`src/rtl/decoder_pkg.sv`:
```
// Shared encodings for the registered N-to-2**N decoder: load modes and FSM states.
package decoder_pkg;

  localparam logic [1:0] MODE_LEVEL = 2'b00;
  localparam logic [1:0] MODE_PULSE = 2'b01;
  localparam logic [1:0] MODE_SCAN  = 2'b10;
  localparam logic [1:0] MODE_RSVD  = 2'b11;

  typedef enum logic [1:0] {
    IDLE   = 2'd0,
    HOLD   = 2'd1,
    STROBE = 2'd2,
    SCAN   = 2'd3
  } state_e;

endpackage

```
`src/rtl/onehot_dec.sv`:
```
// Combinational SEL_W-to-2**SEL_W one-hot decoder with an enable gate.
module onehot_dec #(
  parameter int SEL_W = 3
) (
  input  logic [SEL_W-1:0]      sel_i,
  input  logic                  en_i,
  output logic [(1<<SEL_W)-1:0] onehot_o
);

  for (genvar gi = 0; gi < (1 << SEL_W); gi++) begin : g_bit
    assign onehot_o[gi] = en_i && (sel_i == SEL_W'(gi));
  end

endmodule

```
`src/rtl/decoder_nto2n_seq.sv`:
```
// Registered N-to-2**N decoder with LEVEL / PULSE / SCAN modes and a valid/ready select load.
module decoder_nto2n_seq
  import decoder_pkg::*;
#(
  parameter int SEL_W    = 3,
  parameter int SCAN_DIV = 4
) (
  input  logic                  clk,
  input  logic                  rst,
  input  logic                  enable,
  input  logic                  clr,
  input  logic [1:0]            mode,
  input  logic [SEL_W-1:0]      sel,
  input  logic                  sel_valid,
  output logic                  sel_ready,
  output logic [(1<<SEL_W)-1:0] d,
  output logic                  busy,
  output logic                  wrap
);

  localparam int OUT_W = 1 << SEL_W;
  localparam int DIV_W = (SCAN_DIV > 1) ? $clog2(SCAN_DIV) : 1;
  localparam logic [DIV_W-1:0] DIV_LAST = DIV_W'(SCAN_DIV - 1);
  localparam logic [SEL_W-1:0] IDX_LAST = SEL_W'(OUT_W - 1);

  if (SEL_W < 1 || SEL_W > 6 || SCAN_DIV < 1) begin : g_param_check
    $error("decoder_nto2n_seq: SEL_W must be 1..6 and SCAN_DIV >= 1");
  end

  state_e           state_q, state_d;
  logic [SEL_W-1:0] index_q, index_d;
  logic [DIV_W-1:0] div_q, div_d;
  logic             wrap_q, wrap_d;
  logic [OUT_W-1:0] d_q, d_d;
  logic             dec_en;
  logic             accept;

  assign sel_ready = !rst && !clr && (state_q != STROBE);
  assign accept    = sel_valid && sel_ready;

  // The next index is decoded, so d always reflects the state entered at this edge.
  onehot_dec #(.SEL_W(SEL_W)) u_dec (
    .sel_i    (index_d),
    .en_i     (dec_en),
    .onehot_o (d_d)
  );

  always_comb begin
    state_d = state_q;
    index_d = index_q;
    div_d   = div_q;
    wrap_d  = 1'b0;
    dec_en  = 1'b0;
    if (clr) begin
      state_d = IDLE;
      div_d   = '0;
    end else if (accept) begin
      div_d = '0;
      case (mode)
        MODE_LEVEL: begin state_d = HOLD;   index_d = sel; dec_en = enable; end
        MODE_PULSE: begin state_d = STROBE; index_d = sel; dec_en = enable; end
        MODE_SCAN:  begin state_d = SCAN;   index_d = sel; dec_en = enable; end
        default:    state_d = IDLE;
      endcase
    end else begin
      case (state_q)
        IDLE:   state_d = IDLE;
        HOLD:   dec_en = enable;
        STROBE: state_d = IDLE;
        SCAN: begin
          // With enable low the dwell position freezes and the output is gated off.
          if (enable) begin
            dec_en = 1'b1;
            if (div_q == DIV_LAST) begin
              div_d   = '0;
              index_d = index_q + SEL_W'(1);
              wrap_d  = (index_q == IDX_LAST);
            end else begin
              div_d = div_q + DIV_W'(1);
            end
          end
        end
        default: state_d = IDLE;
      endcase
    end
  end

  always_ff @(posedge clk) begin
    if (rst) begin
      state_q <= IDLE;
      index_q <= '0;
      div_q   <= '0;
      wrap_q  <= 1'b0;
      d_q     <= '0;
    end else begin
      state_q <= state_d;
      index_q <= index_d;
      div_q   <= div_d;
      wrap_q  <= wrap_d;
      d_q     <= d_d;
    end
  end

  assign d    = d_q;
  assign wrap = wrap_q;
  assign busy = (state_q != IDLE);

endmodule
```
`config.mk`:
```
export PLATFORM = asap7
export DESIGN_NAME = decoder_nto2n_seq
export DESIGN_NICKNAME = d
export VERILOG_FILES = /design/src/rtl/decoder_pkg.sv /design/src/rtl/onehot_dec.sv /design/src/rtl/decoder_nto2n_seq.sv
export SDC_FILE = /design/constraint.sdc
export NUM_CORES = 1
export LEC_CHECK = 0
export BUFFER_PORTS_ARGS = -buffer_cell BUFx2_ASAP7_75t_R
export CORE_MARGIN = 1.5
export CORE_UTILIZATION = 35
export CORNER = BC
export DETAILED_ROUTE_END_ITERATION = 8
export PLACE_DENSITY = 0.61
export SYNTH_ARGS = -nofsm -noshare
export SYNTH_HDL_FRONTEND = slang
export SYNTH_SLANG_ARGS = --single-unit
```
`constraint.sdc`:
```
# times in ps, capacitances in fF
create_clock -name clk -period 290 [get_ports clk]
set_input_delay 58 -clock clk [delete_from_list [all_inputs] [get_ports clk]]
set_output_delay 58 -clock clk [all_outputs]
set_load 5 [all_outputs]
```
==> results.sh, run 1 <==
export IMPL_initial_core_util_pct=36.16
export IMPL_drt_total_wl_um=206
export IMPL_core_sq_um=33.07
export IMPL_drtIter0Drc=8
export IMPL_synth_top_area_share_pct=39.02
export IMPL_wl_m4_um=17
export IMPL_cp_end_kind="register"
export IMPL_ys_ff_latch=16
export IMPL_min_period_ps=210.6
export IMPL_hold_violations=0
export IMPL_clock_skew_ps=1.911
export IMPL_hold_depth=2
export IMPL_nets=129
export IMPL_fp_row_count=21
export IMPL_pin_count=21
export IMPL_synthArstFlopShare_pct=0
export IMPL_max_slew_margin_pct=86.67
export IMPL_yosys_area_top_type="DFFHQNx1"
export IMPL_synth_area_leaders="DFFHQNx1 (39%), AND3x1 (7.3%), INVx1 (6.6%), NAND2x1 (5.1%), OA21x2 (4.3%)"
export IMPL_port_buffers=20
export IMPL_avgSynthCellArea_sq_um=0.1245
export IMPL_netlist_instances=96
export IMPL_cts_sinks=16
export IMPL_die_h_um=8.844
export IMPL_yosysSeqAreaShare_pct=39.02
export IMPL_tightestPinTransition_ps=42.65
export IMPL_cts_made_buffers=3
export IMPL_arrival_ps=235
export IMPL_syn_nets=106
export IMPL_drive_gt1_share_pct=38.46
export IMPL_vias=833
export IMPL_setup_violations=0
export IMPL_post_dp_hpwl_um=170.1
export IMPL_fp_dieW_um=8.844
export IMPL_wl_m3_um=94
export IMPL_gr_total_overflow=0
export IMPL_grt_pass1_wl_um=343
export IMPL_hold_buffers=0
export IMPL_postRouteAntennaNets=0
export IMPL_cts_tree="done"
export IMPL_min_period_over_period_pct=72.61
export IMPL_fmax_mhz=4749
export IMPL_clockBufferDepth=2
export IMPL_cp_required_ps=315
export IMPL_drv_cap=0
export IMPL_drt_vias_per_instance=5.239
export IMPL_cts_root_buf="BUFx2"
export IMPL_reg2reg_depth=6
export IMPL_first_global_vias=807
export IMPL_top_layer="M5"
export IMPL_p_leak_uw=0.008377
export IMPL_synth_cell_type_count=24
export IMPL_synthToLayoutAreaGrowth_pct=21.83
export IMPL_synth_most_common_cell="INVx1"
export IMPL_finalMaxSlewViolations=0
export IMPL_grt_max_degree=10
export IMPL_first_pass_iters=2
export IMPL_wl_per_cell_um=1.296
export IMPL_place_congestion=0.4795
export IMPL_cts_resized=0
export IMPL_cts_setup_buffers=0
export IMPL_synthesis_area_sq_um=11.96
export IMPL_hold_path_class="input pin to register"
export IMPL_final_util_pct=44.05
export IMPL_insertion_delay_ps=32
export IMPL_critPathLaunchType="register"
export IMPL_p_per_area_nw_per_um2=9906
export IMPL_grtUsageTotal_pct=3.416
export IMPL_synthTopCellsByCount="INVx1 (18), DFFHQNx1 (16), AND3x1 (10)"
export IMPL_outcome="complete, no violations"
export IMPL_cts_max_level=1
export IMPL_drc=0
export IMPL_tns_ps=0
export IMPL_path_clk_slew_ps=20
export IMPL_n_antenna_cell=0
export IMPL_rsz0062_at_grt="no"
export IMPL_vdd_drop_max_mv=3.828
export IMPL_ys_warn_count=1
export IMPL_synth_flop_cell="DFFHQNx1"
export IMPL_crit_path_max_fanout=6
export IMPL_m2_length_um=83
export IMPL_dieArea_sq_um=78.22
export IMPL_path_class="register to register"
final timing paths:
check / start / endpoint / slack (ps)
worst max-delay path: index_q[0] / d[2] / 79
worst max register to register: index_q[0] / d[2] / 79
worst min register to register: div_q[1] / div_q[1] / 47
worst min-delay path: mode[0] / state_q[0] / 36
through the flow:
step                      power (uW)  instances  hold slack [ps]  setup slack, ps  instance area (sq um)
final                          144.3        159            35.89            79.42                  14.57
after global routing           148.0        159            35.24            74.67                  14.57
after CTS                      144.7        159            35.78            79.66                  14.57
after detailed placement       108.5        156            47.32            55.43                  14.35
after global placement         108.5        156            47.11            57.81                  14.35
after floorplan                103.9         96            44.97            70.34                  11.96
worst max-delay path, stage by stage (launching register included):
cell and delay (ps):
DFFHQNx1 54, OR3x1 26, OR5x1 37, XNOR2x2 25
OA211x2 22, AND2x2 20, AND3x1 18
registers in the layout, indices dropped and copies added (netlist names):
signal and count:
wrap 1, d 8, index_q 3, div_q 2, state_q 2
cells in the final DEF (no fill, tap or decap):
cell type   n
XNOR2x2     1
INVx1      18
DFFHQNx1   16
OR3x1       5
OR4x2       1
OR5x1       2
OR2x2       3
NAND2x1     7
AO21x1      3
AOI21x1     3
AO21x2      2
OR4x1       1
OA211x2     2
NOR2x2      1
AND2x2      4
AND4x2      1
XOR2x2      1
OA21x2      5
AO211x2     1
AOI211x1    2
NOR2x1      3
AND3x1     10
BUFx2      23
OAI21x1     2
routing by layer:
layer  vias up  global-route usage, %
M7           -                      0
M6           0                      0
M5           0                  1.846
M4          11                  1.901
M3          35                  6.480
M2         425                  6.586
M1         362                      -
layout make-up:
cell class / instances / area [sq um]
Clock buffer: 3 / 0.2187
Fill cell: 187 / 18.50
Inverter: 18 / 0.7873
Multi-Input combinational cell: 60 / 6.211
Sequential cell: 16 / 4.666
Tap cell: 42 / 1.225
Timing Repair Buffer: 20 / 1.458
kinds of logic after synthesis:
group	synth area share (%)
buffers and inverters	9.024
flip-flops	39.02
XOR/XNOR	2.683
AO/OA/AOI/OAI	19.88
AND/OR/NAND/NOR	29.39
where the power goes:
part           internal [uW]  switching [uW]  total [uW]
registers               83.9            1.38        85.3
clock network           14.1            24.9        39.1
logic                   9.02            10.9        19.9
total                    107            37.2         144
Power figures use the tool's default switching activity.
==> run 2, diff against run 1 <==
Settings changed: PLACE_DENSITY 0.61 to 0.63.
Clock period 290 ps to 179 ps, I/O delays scaled along.
==> results.sh, run 2 (synthesis gave the netlist of run 1 again) <==
export IMPL_drt_vias_per_instance=5.028
export IMPL_wl_per_cell_um=1.190
export IMPL_dieArea_sq_um=78.22
export IMPL_placed_cell_area_sq_um=16.02
export IMPL_cp_required_ps=203
export IMPL_grt_max_degree=9
export IMPL_clockBufferDepth=2
export IMPL_rsz0062_at_grt="yes"
export IMPL_postRouteAntennaNets=0
export IMPL_pin_count=21
export IMPL_initial_core_util_pct=36.16
export IMPL_cts_made_buffers=3
export IMPL_first_global_vias=937
export IMPL_vias=900
export IMPL_final_util_pct=49.87
export IMPL_port_buffers=20
export IMPL_fmax_mhz=5318
export IMPL_cts_tree="done"
export IMPL_min_period_over_period_pct=105.0
export IMPL_grt_pass1_wl_um=360
export IMPL_power_frac_comb_pct=17.2
export IMPL_crit_path_max_fanout=4
export IMPL_outcome="finished with violations"
export IMPL_swShare_pct=25.28
export IMPL_cts_max_level=1
export IMPL_place_congestion=0.4863
export IMPL_grtUsageTotal_pct=3.509
export IMPL_insertion_delay_ps=31
export IMPL_fill_cells=181
export IMPL_nets=149
export IMPL_fp_row_count=21
export IMPL_wl_m3_um=100
export IMPL_seqPwrFrac_pct=57.0
export IMPL_arrival_ps=212
export IMPL_tightestPinTransition_ps=33.51
export IMPL_p_sw_uw=61.11
export IMPL_max_slew_margin_pct=89.53
export IMPL_drv_cap=0
export IMPL_largest_reg_flops=8
export IMPL_gr_total_overflow=0
export IMPL_hold_violations=0
export IMPL_final_design_area_no_fill_sq_um=16.49
export IMPL_cts_root_buf="BUFx2"
export IMPL_min_period_ps=188.0
export IMPL_dp_cells=174
export IMPL_clock_skew_ps=2.035
export IMPL_vdd_drop_max_mv=6.408
export IMPL_cts_sinks=16
export IMPL_p_per_area_nw_per_um2=14660
export IMPL_fp_dieW_um=8.844
export IMPL_hold_path_class="input pin to register"
export IMPL_post_dp_hpwl_um=185.3
export IMPL_setup_violations=8
export IMPL_drive_gt1_share_pct=49.64
export IMPL_layout_commonest_cell="BUFx2"
export IMPL_layout_setup_ws_ps=-9.031
export IMPL_critPathLaunchType="register"
export IMPL_power_share_clock_pct=25.8
export IMPL_m2_length_um=85
export IMPL_drc=0
export IMPL_drtIter0Drc=6
export IMPL_first_pass_iters=2
export IMPL_stdcell_count=179
export IMPL_synthToLayoutAreaGrowth_pct=37.92
export IMPL_wl_m4_um=16
export IMPL_path_clk_slew_ps=19
export IMPL_p_leak_uw=0.01100
export IMPL_drt_total_wl_um=213
export IMPL_p_int_uw=180.7
export IMPL_n_antenna_cell=0
export IMPL_mostFrequentLayoutCells="BUFx2 (22), BUFx3 (20), INVx1 (17), DFFHQNx1 (14), AND3x1 (10)"
export IMPL_finalMaxSlewViolations=0
export IMPL_failed_checks="negative setup slack"
export IMPL_tns_ps=-49.75
export IMPL_cp_end_kind="register"
export IMPL_core_sq_um=33.07
export IMPL_path_class="register to register"
export IMPL_die_h_um=8.844
run 2: cell count changes in the layout (fill, tap and decap cells not counted):
cell / change
AND2x2: -1
AND2x4: +1
BUFx2: -1
BUFx3: +20
BUFx6f: +1
DFFHQNx1: -2
DFFHQNx2: +2
INVx1: -1
INVx2: +1
run 2: timing repair:
action	4_1_cts	5_1_grt
pin swaps	7	9
setup buffers	1	1
hold buffers	0	0
setup endpoints to repair	9	11
resized for setup	0	3
gates cloned	0	0
run 2: power groups by stage:
stage / Sequential, uW / Combinational, uW / Clock [uW]
detailed placement: 143 / 40.8 / 0
CTS: 138 / 41.2 / 65.0
floorplan: 143 / 26.4 / 0
finish: 138 / 41.7 / 62.4
global route: 138 / 43.4 / 68.3
global placement: 143 / 40.6 / 0
run 2: critical path, cell delays in order (launching register included):
cell and delay (ps):
DFFHQNx1 40, BUFx3 16, OR5x1 40, OR4x1 29, AO21x2 19, OAI21x1 9
AND4x2 27
run 2: final timing paths:
check	depth (start not counted)	start	to	slack, ps
worst max-delay path	6	div_q[1]	d[7]	-9
worst min-delay path	2	mode[0]	state_q[0]	15
worst max register to register	6	div_q[1]	d[7]	-9
worst min register to register	1	index_q[2]	index_q[2]	49
run 2: area by class of cell:
cell class | count | area (sq um) | share of cell area, %
clock buffer | 3 | 0.2187 | 1.326
inverter | 18 | 0.8019 | 4.863
multi-input combinational | 60 | 6.269 | 38.02
sequential | 16 | 4.695 | 28.47
tap | 42 | 1.225 | 7.427
timing repair buffer | 40 | 3.281 | 19.89
run 2: routing by layer:
| layer | share of wire, % | global-route usage (%) |
|---|---|---|
| M7 | 0 | 0 |
| M4 | 7.5 | 1.848 |
| M6 | 0 | 0 |
| M5 | 4.7 | 1.683 |
| M3 | 47 | 6.880 |
| M2 | 40 | 6.782 |
run 2: metrics by stage:
stage          worst slack, ps  total power [uW]  hold WS, ps
5_1_grt                 -13.43             249.4        13.85
2_1_floorplan           -21.35             169.8        31.01
3_5_place_dp            -18.55             183.8        49.42
4_1_cts                 -9.193             243.9        14.26
3_3_place_gp            -16.38             183.6        49.73
6_report                -9.031             241.8        15.24
==> run 3, diff against run 2 <==
Settings changed: CORE_MARGIN 1.5 to 0.5.
==> results.sh, run 3 (synthesis gave the netlist of run 1 again) <==
export IMPL_outcome="finished with violations"
export IMPL_failed_checks="negative setup slack"
export IMPL_gr_total_overflow=0
export IMPL_p_leak_uw=0.01121
export IMPL_cts_max_level=1
export IMPL_tightestPinTransition_ps=33.32
export IMPL_crit_family="simple AND/OR/NAND/NOR gates"
export IMPL_finalMaxSlewViolations=0
export IMPL_post_dp_hpwl_um=165
export IMPL_cts_made_buffers=3
export IMPL_initial_core_util_pct=36.49
export IMPL_synthToLayoutAreaGrowth_pct=38.78
export IMPL_hold_path_class="input pin to register"
export IMPL_nets=150
export IMPL_arrival_ps=214
export IMPL_grtUsageTotal_pct=5.526
export IMPL_hold_violations=0
export IMPL_first_pass_iters=2
export IMPL_cp_end_kind="register"
export IMPL_critPathLaunchType="register"
export IMPL_dp_slack_ps=-15.71
export IMPL_dp_cells=174
export IMPL_max_slew_margin_pct=89.59
export IMPL_rsz0062_at_grt="yes"
export IMPL_fmax_mhz=5282
export IMPL_postRouteAntennaNets=0
export IMPL_clockBufferDepth=2
export IMPL_drive_gt1_share_pct=50.72
export IMPL_cts_root_buf="BUFx2"
export IMPL_multi_input_area_sq_um=6.269
export IMPL_total_power_uw=243.5
export IMPL_drtIter0Drc=17
export IMPL_drt_vias_per_instance=5.156
export IMPL_cts_sinks=16
export IMPL_min_period_ps=189.3
export IMPL_dieArea_sq_um=46.84
export IMPL_layout_setup_ws_ps=-10.33
export IMPL_fill_cells=170
export IMPL_worst_path_buf_inv=0
export IMPL_core_sq_um=32.76
export IMPL_first_global_vias=920
export IMPL_fp_dieW_um=6.844
export IMPL_n_antenna_cell=0
export IMPL_insertion_delay_ps=32
export IMPL_path_class="register to register"
export IMPL_mostFrequentLayoutCells="BUFx2 (22), BUFx3 (21), INVx1 (17), DFFHQNx1 (13), AND3x1 (10)"
export IMPL_critical_path_max_stage_delay_ps=44
export IMPL_cts_tree="done"
export IMPL_crit_path_max_fanout=4
export IMPL_port_buffers=20
export IMPL_min_period_over_period_pct=105.8
export IMPL_die_h_um=6.844
export IMPL_fp_row_count=21
export IMPL_vias=928
export IMPL_place_congestion=0.4745
export IMPL_stdcell_count=180
export IMPL_drv_cap=0
export IMPL_wl_per_cell_um=1.100
export IMPL_clock_skew_ps=2.388
export IMPL_drc=0
export IMPL_vdd_drop_max_mv=7.314
export IMPL_seqCellArea_sq_um=4.709
export IMPL_setup_violations=9
export IMPL_largest_reg_flops=8
export IMPL_cp_required_ps=204
export IMPL_crit_chain="OR3x1 > OR5x1 > XNOR2x2 > OA211x2 > AND2x4 > AND3x1"
export IMPL_drt_total_wl_um=198
export IMPL_path_clk_slew_ps=20
export IMPL_final_util_pct=50.65
export IMPL_layout_commonest_cell="BUFx2"
export IMPL_pin_count=21
export IMPL_p_per_area_nw_per_um2=14680
export IMPL_grt_pass1_wl_um=342
export IMPL_hold_worst_slack_ps=14.36
export IMPL_crit_slowest_cell="DFFHQNx1"
export IMPL_grt_max_degree=9
-- run 3: final cells by class --
cell class,count,area share [%]
clock buffers,3,1.318
inverters,18,4.833
multi-input cells,60,37.79
flip-flops and latches,16,28.38
well taps,42,7.381
repair buffers,41,20.30
-- run 3: where the power goes --
group | total [uW] | switching [uW] | internal (uW) | leakage [uW]
Clock | 63.8 | 40.9 | 22.9 | 0.000130
Sequential | 138 | 1.76 | 136 | 0.00277
Combinational | 41.9 | 20.0 | 21.9 | 0.00831
Total | 244 | 62.6 | 181 | 0.0112
-- run 3: per-layer routing --
layer | GRT usage, % | vias to the layer above | wire (um)
M3 | 11.98 | 32 | 105
M5 | 2.361 | 0 | 5
M1 | - | 404 | -
M7 | 0 | - | 0
M2 | 10.64 | 481 | 77
M6 | 0 | 0 | 0
M4 | 1.908 | 11 | 10
-- run 3: repair_timing --
action | 4_1_cts | 5_1_grt
pin swaps | 5 | 1
endpoints found under the setup margin | 9 | 11
setup buffers | 1 | 2
resized for setup | 1 | 3
hold buffers | 0 | 0
-- run 3: path summary, 6_finish.rpt --
path,cells past startpoint,slack (ps),start,to
hold / removal,2,14,mode[0],state_q[0]
setup reg to reg,6,-10,div_q[1],d[1]
setup / recovery,6,-10,div_q[1],d[1]
hold reg to reg,1,51,index_q[2],index_q[2]
-- run 3: per-stage QoR --
| stage | area [sq um] | setup TNS, ps |
|---|---|---|
| 6_report | 16.59 | -60.92 |
| 5_1_grt | 16.59 | -108.8 |
| 4_1_cts | 16.34 | -59.98 |
| 3_5_place_dp | 16.02 | -124.5 |
| 3_3_place_gp | 16.02 | -126.7 |
| 2_1_floorplan | 12.17 | -125.5 |
